[src/rtl/md_pkg.sv]
// Shared constants for the iterative multiply/divide unit:
// op encodings, FSM states and the fixed divide latency.
package md_pkg;

  localparam logic [2:0] MD_MULTU = 3'b000;
  localparam logic [2:0] MD_MULT  = 3'b001;
  localparam logic [2:0] MD_DIVU  = 3'b010;
  localparam logic [2:0] MD_DIV   = 3'b011;
  localparam logic [2:0] MD_MADDU = 3'b100;
  localparam logic [2:0] MD_MADD  = 3'b101;
  localparam logic [2:0] MD_MSUBU = 3'b110;
  localparam logic [2:0] MD_MSUB  = 3'b111;

  typedef enum logic [1:0] {
    ST_IDLE = 2'd0,
    ST_MUL  = 2'd1,
    ST_DIV  = 2'd2,
    ST_FIX  = 2'd3
  } md_state_t;

  // Start edge to commit edge: one bit per cycle plus sign fix-up.
  function automatic int md_div_lat(input int width);
    return width + 1;
  endfunction

endpackage

[src/rtl/md_div_iter.sv]
// Radix-2 restoring divider on unsigned magnitudes.
// Loads on start, then produces one quotient bit per cycle.
module md_div_iter
  import md_pkg::*;
#(
  parameter int WIDTH = 32
) (
  input  logic             clk,
  input  logic             rst,
  input  logic             start,
  input  logic             abort,
  input  logic [WIDTH-1:0] dividend,
  input  logic [WIDTH-1:0] divisor,
  output logic [WIDTH-1:0] quo,
  output logic [WIDTH-1:0] rem,
  output logic             valid
);

  localparam int CW = $clog2(WIDTH + 1);

  logic [WIDTH-1:0] dvs;
  logic [CW-1:0]    cnt;
  logic             run;
  logic [WIDTH:0]   shl;
  logic [WIDTH:0]   trial;

  assign shl   = {rem, quo[WIDTH-1]};
  // Top bit set means the trial went negative: restore.
  assign trial = shl - {1'b0, dvs};

  always_ff @(posedge clk or posedge rst) begin
    if (rst) begin
      quo   <= '0;
      rem   <= '0;
      dvs   <= '0;
      cnt   <= '0;
      run   <= 1'b0;
      valid <= 1'b0;
    end else if (start) begin
      quo   <= dividend;
      rem   <= '0;
      dvs   <= divisor;
      cnt   <= CW'(WIDTH);
      run   <= 1'b1;
      valid <= 1'b0;
    end else if (abort) begin
      run   <= 1'b0;
      valid <= 1'b0;
    end else if (run) begin
      quo <= {quo[WIDTH-2:0], ~trial[WIDTH]};
      rem <= trial[WIDTH] ? shl[WIDTH-1:0]
                          : trial[WIDTH-1:0];
      cnt <= cnt - 1'b1;
      if (cnt == CW'(1)) begin
        run   <= 1'b0;
        valid <= 1'b1;
      end
    end
  end

endmodule

[src/rtl/md_unit_iter.sv]
// EX-stage multiply/divide unit owning HI/LO.
// Define MD_ACCUM_EN to build MADD/MADDU/MSUB/MSUBU.
module md_unit_iter
  import md_pkg::*;
#(
  parameter int WIDTH   = 32,
  parameter int MUL_LAT = 5
) (
  input  logic             Clk,
  input  logic             Rst,
  input  logic             Start,
  input  logic [2:0]       Op,
  input  logic [WIDTH-1:0] D1,
  input  logic [WIDTH-1:0] D2,
  input  logic             Cancel,
  input  logic             We,
  input  logic             HiLo,
  output logic             Busy,
  output logic             Done,
  output logic             DivZero,
  output logic [WIDTH-1:0] HI,
  output logic [WIDTH-1:0] LO
);

  localparam int CNT_MAX = (WIDTH > MUL_LAT) ? WIDTH : MUL_LAT;
  localparam int CW      = $clog2(CNT_MAX + 1);

  md_state_t        state;
  logic [CW-1:0]    cnt;
  logic [WIDTH-1:0] a_q;
  logic [WIDTH-1:0] b_q;
  logic             sgn_q;
  logic             q_neg;
  logic             r_neg;
  logic             dz_q;

  logic             is_div;
  logic             op_ok;
  logic             go;
  logic [WIDTH-1:0] mag1;
  logic [WIDTH-1:0] mag2;
  logic [WIDTH-1:0] div_q;
  logic [WIDTH-1:0] div_r;
  logic             div_valid;
  logic [WIDTH-1:0] quo_fix;
  logic [WIDTH-1:0] rem_fix;

  logic [2*WIDTH-1:0] ma;
  logic [2*WIDTH-1:0] mb;
  logic [2*WIDTH-1:0] prod;
  logic [2*WIDTH-1:0] mul_res;

  assign is_div = (Op == MD_DIVU) || (Op == MD_DIV);

`ifdef MD_ACCUM_EN
  logic acc_q;
  logic sub_q;

  assign op_ok = 1'b1;
`else
  assign op_ok = ~Op[2];
`endif

  assign go = Start && !Cancel && (state == ST_IDLE) && op_ok;

  assign Busy = (state != ST_IDLE);

  assign mag1 = (Op[0] && D1[WIDTH-1]) ? -D1 : D1;
  assign mag2 = (Op[0] && D2[WIDTH-1]) ? -D2 : D2;

  md_div_iter #(
    .WIDTH(WIDTH)
  ) u_div (
    .clk      (Clk),
    .rst      (Rst),
    .start    (go && is_div),
    .abort    (Cancel),
    .dividend (mag1),
    .divisor  (mag2),
    .quo      (div_q),
    .rem      (div_r),
    .valid    (div_valid)
  );

  assign quo_fix = q_neg ? -div_q : div_q;
  assign rem_fix = r_neg ? -div_r : div_r;

  // Sign-extend to full width; the low 2*WIDTH bits are exact.
  assign ma   = {{WIDTH{sgn_q & a_q[WIDTH-1]}}, a_q};
  assign mb   = {{WIDTH{sgn_q & b_q[WIDTH-1]}}, b_q};
  assign prod = ma * mb;

`ifdef MD_ACCUM_EN
  assign mul_res = !acc_q ? prod
                 : sub_q  ? {HI, LO} - prod
                          : {HI, LO} + prod;
`else
  assign mul_res = prod;
`endif

  always_ff @(posedge Clk or posedge Rst) begin
    if (Rst) begin
      state   <= ST_IDLE;
      cnt     <= '0;
      a_q     <= '0;
      b_q     <= '0;
      sgn_q   <= 1'b0;
      q_neg   <= 1'b0;
      r_neg   <= 1'b0;
      dz_q    <= 1'b0;
      Done    <= 1'b0;
      DivZero <= 1'b0;
      HI      <= '0;
      LO      <= '0;
`ifdef MD_ACCUM_EN
      acc_q   <= 1'b0;
      sub_q   <= 1'b0;
`endif
    end else begin
      Done <= 1'b0;
      unique case (state)
        ST_IDLE: begin
          if (We && !Cancel) begin
            if (HiLo) HI <= D1;
            else      LO <= D1;
          end
          if (go) begin
            DivZero <= 1'b0;
            a_q     <= D1;
            b_q     <= D2;
            sgn_q   <= Op[0];
            q_neg   <= Op[0] & (D1[WIDTH-1] ^ D2[WIDTH-1]);
            r_neg   <= Op[0] & D1[WIDTH-1];
            dz_q    <= (D2 == '0);
`ifdef MD_ACCUM_EN
            acc_q   <= Op[2];
            sub_q   <= Op[1];
`endif
            if (is_div) begin
              state <= ST_DIV;
              cnt   <= CW'(md_div_lat(WIDTH) - 2);
            end else begin
              state <= ST_MUL;
              cnt   <= CW'(MUL_LAT - 1);
            end
          end
        end
        ST_MUL: begin
          if (Cancel) begin
            state <= ST_IDLE;
          end else if (cnt == '0) begin
            {HI, LO} <= mul_res;
            Done     <= 1'b1;
            state    <= ST_IDLE;
          end else begin
            cnt <= cnt - 1'b1;
          end
        end
        ST_DIV: begin
          if (Cancel)          state <= ST_IDLE;
          else if (cnt == '0)  state <= ST_FIX;
          else                 cnt   <= cnt - 1'b1;
        end
        ST_FIX: begin
          state <= ST_IDLE;
          if (!Cancel && div_valid) begin
            // Zero divisor: quotient all ones, HI keeps raw dividend.
            if (dz_q) begin
              HI <= a_q;
              LO <= '1;
            end else begin
              HI <= rem_fix;
              LO <= quo_fix;
            end
            Done    <= 1'b1;
            DivZero <= dz_q;
          end
        end
      endcase
    end
  end

endmodule

[config.mk]
export PLATFORM = asap7
export DESIGN_NAME = md_unit_iter
export DESIGN_NICKNAME = d
export VERILOG_FILES = /design/src/rtl/md_pkg.sv /design/src/rtl/md_div_iter.sv /design/src/rtl/md_unit_iter.sv
export SDC_FILE = /design/constraint.sdc
export NUM_CORES = 2
export LEC_CHECK = 0
export ABC_CLOCK_PERIOD_IN_PS = 1575
export CORE_ASPECT_RATIO = 1.75
export CORE_MARGIN = 2
export CORE_UTILIZATION = 28
export CORNER = TC
export DETAILED_ROUTE_END_ITERATION = 10
export DONT_BUFFER_PORTS = 1
export HOLD_SLACK_MARGIN = 10.0
export PLACE_DENSITY = 0.53
export SLEW_MARGIN = 20
export SYNTH_ARGS = -nofsm -noshare
export SYNTH_HDL_FRONTEND = slang
export SYNTH_SLANG_ARGS = --single-unit
[constraint.sdc]
# times in ps, capacitances in fF
create_clock -name Clk -period 1575 [get_ports Clk]
set_clock_uncertainty 20 [all_clocks]
set_input_delay 236.25 -clock Clk [delete_from_list [all_inputs] [get_ports Clk]]
set_output_delay 236.25 -clock Clk [all_outputs]
set_load 3 [all_outputs]
== Yosys cells after proc, flatten, opt, wreduce, memory -nomap -nowiden ==
Cells that the tools add are included.

* Add/subtract/negate cells: 7
* Multipliers: 1
* Div/mod/pow operators: 0
* $lt $le $gt $ge: 0
* Equality and inequality tests: 18
* Shift operators: 0
* Mux-type cells: 55
* Bitwise operators: 7
* Reduce and logical (&&, ||, !) cells: 29

{| class="wikitable"
|+ Operators by type and width
! cell !! number
|-
| 32-bit two-way mux || 23
|-
| 32-bit one-hot mux with 3 select lines || 2
|-
| 32-bit negator || 4
|-
| 33-bit by 33-bit multiplier with 64-bit output || 1
|-
| 6-bit two-way mux || 6
|-
| 33-bit by 32-bit subtractor with 33-bit output || 1
|-
| 32-bit zero test || 1
|-
| 2-bit != test, second input constant || 8
|-
| 1-bit two-way mux || 13
|-
| 2-bit two-way mux || 6
|-
| 6-bit one-hot mux with 2 select lines || 1
|-
| 6-bit AND reduction || 2
|-
| 6-bit by 1-bit subtractor with 6-bit output, second input constant || 2
|-
| 3-bit nonzero test || 3
|-
| 1-bit logical AND || 8
|-
| 2-bit one-hot mux with 4 select lines || 1
|-
| 2-bit nonzero test || 4
|-
| 3-bit by 2-bit equality test with 1-bit output, second input constant || 2
|-
| 6-bit by 1-bit equality test with 1-bit output, second input constant || 1
|-
| 6-bit zero test || 1
|-
| 3-bit != test, second input constant || 2
|-
| 2-bit AND reduction || 3
|-
| 3-bit AND reduction || 2
|-
| 5-bit two-way mux || 1
|-
| other kinds (12) || 19
|}

* Register bits: 246
* Bits in latches: 0
* Bits in writable memories: 0
* ROM bits: 0
* Output and inout port bits: 67
* Memories kept: 0

== Logic depth before layout (Yosys ltp) ==
* Word-level depth: 7
* Gate-level depth with buffers: 38
* Gate-level depth less buffers: 34

== Cells and area by module ==
Synthesis repeated with hierarchy kept, for this count alone.

* Cell total of the unflattened synthesis: 7279
* Area, all modules: 809.161 um2

{| class="wikitable"
|+ By module, submodules not included
! module !! instances !! cells each !! area an instance (um2) !! seq. area each (um2)
|-
| md_unit_iter || 1 || 6478 || 697.303 || 53.829
|-
| md_div_iter || 1 || 801 || 111.858 || 39.424
|}

== Least setup slack after synthesis ==
OpenSTA, ideal clock, no wires.

* Path type: register to register
* From: reg a_q[1]
* To: reg HI[22]
* Library setup time: 8.4 ps
* Data arrival time: 1262.0 ps
* Required time: 1546.6 ps
* Path slack: 284.6 ps
* Cell stages (with the launch flop): 38
* Period minus slack after synthesis: 1290.4 ps
* Cell sequence: DFFASRHQNx1 -> BUFx2 -> BUFx2 -> BUFx2 -> NOR2x1 -> XNOR2x2 -> XNOR2x2 -> FAx1 -> INVx1 -> FAx1 -> OR2x2 -> AO21x1 -> AO21x1 -> AND2x2 -> XNOR2x2 -> XNOR2x2 -> XOR2x2 -> AND2x2 -> [... 2 more ...] -> MAJx2 -> INVx1 -> FAx1 -> MAJx2 -> MAJx2 -> OA211x2 -> OR4x1 -> AO22x1 -> OA21x2 -> OA21x2 -> OA31x2 -> OAI21x1 -> AO21x1 -> OR2x2 -> AO21x1 -> XOR2x2 -> AO222x2 -> OA21x2

* Cells in the longest elaborated chain, start to end: 4

{| class="wikitable"
|+ Ends and longest elaborated chain
! element !! RTL line !! source
|-
| start: declaration || md_unit_iter.sv:30 || <nowiki>logic [WIDTH-1:0] a_q;</nowiki>
|-
| start signal: assignment || md_unit_iter.sv:105 || <nowiki>a_q <= '0;</nowiki>
|-
| start signal: assignment || md_unit_iter.sv:129 || <nowiki>a_q <= D1;</nowiki>
|-
| 33-bit by 33-bit multiplier with 64-bit output || md_unit_iter.sv:91 || <nowiki>assign prod = ma * mb;</nowiki>
|-
| 32-bit two-way mux || md_unit_iter.sv:151 || <nowiki>end else if (cnt == '0) begin</nowiki>
|-
| 32-bit two-way mux || md_unit_iter.sv:149 || <nowiki>if (Cancel) begin</nowiki>
|-
| 32-bit one-hot mux with 3 select lines || md_unit_iter.sv:121 || <nowiki>unique case (state)</nowiki>
|-
| end signal: assignment || md_unit_iter.sv:152 || <nowiki>{HI, LO} <= mul_res;</nowiki>
|-
| end signal: assignment || md_unit_iter.sv:169 || <nowiki>HI <= a_q;</nowiki>
|-
| end signal: assignment || md_unit_iter.sv:172 || <nowiki>HI <= rem_fix;</nowiki>
|-
| end: declaration || md_unit_iter.sv:21 || <nowiki>output logic [WIDTH-1:0] HI,</nowiki>
|}

Every way passes these cells. The select of a mux whose other input is x is not followed.
A chain may end at the register's enable or synchronous reset.

== Worst setup path in the final report ==
* From: reg b_q[4]
* To: reg HI[30]

* Cells in the longest elaborated chain, start to end: 4

{| class="wikitable"
|+ Ends and longest elaborated chain
! element !! RTL line !! source
|-
| start: declaration || md_unit_iter.sv:31 || <nowiki>logic [WIDTH-1:0] b_q;</nowiki>
|-
| start signal: assignment || md_unit_iter.sv:106 || <nowiki>b_q <= '0;</nowiki>
|-
| start signal: assignment || md_unit_iter.sv:130 || <nowiki>b_q <= D2;</nowiki>
|-
| 33-bit by 33-bit multiplier with 64-bit output || md_unit_iter.sv:91 ||
|-
| 32-bit two-way mux || md_unit_iter.sv:151 ||
|-
| 32-bit two-way mux || md_unit_iter.sv:149 ||
|-
| 32-bit one-hot mux with 3 select lines || md_unit_iter.sv:121 ||
|}

Every way passes these cells. The select of a mux whose other input is x is not followed.

==> impl_results.md <==
- Synth Area per Inst: about 0.11 sq um
- Seq/Total Area, Yosys: 0.118
- TritonCTS buffer count: 15
- Cell mode on critical path: FAx1
- Synth Cell Area: about 800 sq um
- HPWL after DPL: 20,800 um
- RSZ-0062 raised after global routing: no
- Resize count post-CTS: 0
- CP max stage delay: 143 ps
- Slowest cell on crit path: DFFASRHQNx1
- Cell Rows: 259
- Area grow syn2layout: 2.99%
- Crit. End Element: flop
- Fmax: 713 MHz
- Port Buffer Count: 0
- # IOs: 140
- Non-Filler Instances: ~7,800
- Vias: between 50,000 and 60,000
- Drt drc: 0
- Critical path startpoint category: flop
- Dominant synthesized flop cell: DFFASRHQNx1
- Final setup violating endpoints: 0
- Initial Util: 0.282
- Share of layout cells above drive strength 1: 0.231
- Overall Global Routing Usage: 0.0905
- Diode count: 0
- Routed vias/inst: just over 7
- Setup Buffers After CTS: 0
- Max_slew headroom: 0.176
- CTS tree: built
- Total Neg Setup Slack: 0 ps
- Drt first pass iters: 5
- Clock insertion delay at the later pin of the skew report: ~81 ps
- H-tree depth: 1
- Initial DRC Count: ~1,000
- Synth unique cells: 37
- Largest net degree at the start of global routing: 70
- Commonest non-fill, non-tap cell in the layout: INVx1
- Final min period: roughly 1400 ps
- Final net count: slightly above 8,000
- Chip height: between 70 and 80 um
- WS Path Type: reg2reg
- GR Overflow Total: 0
- Crit-path max FO: 20
- DR WL/cell: 3.22 um
- Clock buffer depth: 3
- Async S/R FF share, synth: 1.00
- Core Region: about 2800 sq um
- GP Congestion: approximately 0.65
- Final WL: ~25,000 um
- First-pass GRT wire length: roughly 36,000 um
- Commonest cells after routing, fill and taps aside: INVx1, NOR2x1, FAx1
- Synthesis-stage register bit count: ~250
- Slew Limit Fails: 0
- Die width: about 44 um
- Clk sink count: approximately 250
- R2r setup slk: roughly 170 ps
- Worst-path clk slew: between 20 and 25 ps
- Cell count after synthesis: about 7,000
- HP Class: reg2reg
- Cells after DPL: 7,762
- Die ar.: ~3300 sq um
- Final hold vios: 0
- Maximum Capacitance Violations: 0
- Required time worst endpoint: 1613 ps
- Worst Tran Pin Value: 264 ps
- Cts hold-fix bufs: 0
- Outcome: finished clean
- Dpl ws: about 200 ps
- Number of global-route vias before repair: 54,700
- Post-route antenna net violation count: 0
- Ys Warns: 1
- Data arrival, critical path: 1441 ps
- Root buf cell: BUFx16f
- Worst setup margin: roughly 170 ps
- Fin crit share: 0.891
[path summary, 6_finish.rpt]
| path | start | to | depth (start not counted) |
|---|---|---|---|
| max | b_q[4] | HI[30] | 31 |
| max in group asynchronous | Rst | LO[17] | 3 |
| max reg2reg | b_q[4] | HI[30] | 31 |
| min in group asynchronous | Rst | b_q[6] | 1 |
| min | cnt[5] | cnt[5] | 1 |
| min reg2reg | cnt[5] | cnt[5] | 1 |
[cell usage after synthesis, drive strengths merged (6+ instances only)]
cell type	n	share of area
AND2	134	0.015
AND3	69	0.0076
AND4	30	0.0039
AND5	13	0.0019
AO21	216	0.024
AO211	6	0.0018
AO22	36	0.0060
AO221	51	0.0094
AO222	12	0.0027
AO32	16	0.0024
AOI21	28	0.0041
AOI211	6	0.0013
BUF	406	0.037
DFFASRHQN	246	0.12
FA	1027	0.26
INV	1979	0.11
MAJ	151	0.025
NAND2	242	0.027
NAND3	6	0.0012
NOR2	1090	0.12
OA21	291	0.038
OA211	52	0.0077
OA22	7	0.0013
OAI21	50	0.0074
OR2	204	0.023
OR3	111	0.012
OR4	16	0.0021
OR5	7	0.0010
XNOR2	397	0.080
XOR2	206	0.042
[metrics by stage]
stage                     hold slack, ps  area [sq um]   util
after detailed placement            35.2           807  0.288
after global routing                37.3           815  0.291
after floorplan                     32.6           802      -
final                               35.6           815  0.291
after global placement              34.8           807  0.287
after CTS                           34.9           815  0.290
[cell type report]
type,instances,area (sq um)
Fill cell,13400,1990
Clock buffer,20,7.14
Tie cell,246,10.8
Inverter,1979,86.6
Sequential cell,246,93.3
Tap cell,648,18.9
Multi-Input combinational cell,4491,582
Timing Repair Buffer,153,15.4
Clock inverter,5,1.01
[sequential cells by signal, summed over array words and instances, names as in the netlist, 2 cells and up]
register and count:
b_q 32, u_div.dvs 32, u_div.cnt 6, a_q 32, cnt 6, u_div.rem 32, HI 32, u_div.quo 32
LO 32, state 2
[layer usage]
metal | wire, um | track usage | vias up
M7 | 2 | 0 | -
M6 | 0 | 0 | 4
M5 | 1800 | 0.0387 | 4
M4 | 1790 | 0.0154 | 499
M3 | 15000 | 0.229 | 3065
M2 | 6480 | 0.148 | 33800
M1 | - | - | 18300
[cells by family after synthesis]
kind of cell	share of synthesized area
AOI/OAI and AO/OA	0.109
adders and majority gates	0.290
xor gates and xnor gates	0.122
DFF	0.118
and+or+nand+nor	0.215
buffers and inverters	0.147
other	0.0000552
[worst max-delay path: cells and delay by family (launching register included)]
kind,cells,cell delay (ps)
fa+ha+maj,9,525
compound gates,10,284
simple gates,5,182
xor+xnor,4,156
flops,1,143
buf+inv,3,58
Power is not shown: default switching activity piles up to over one toggle a cycle in this logic, so the estimate is an artifact.
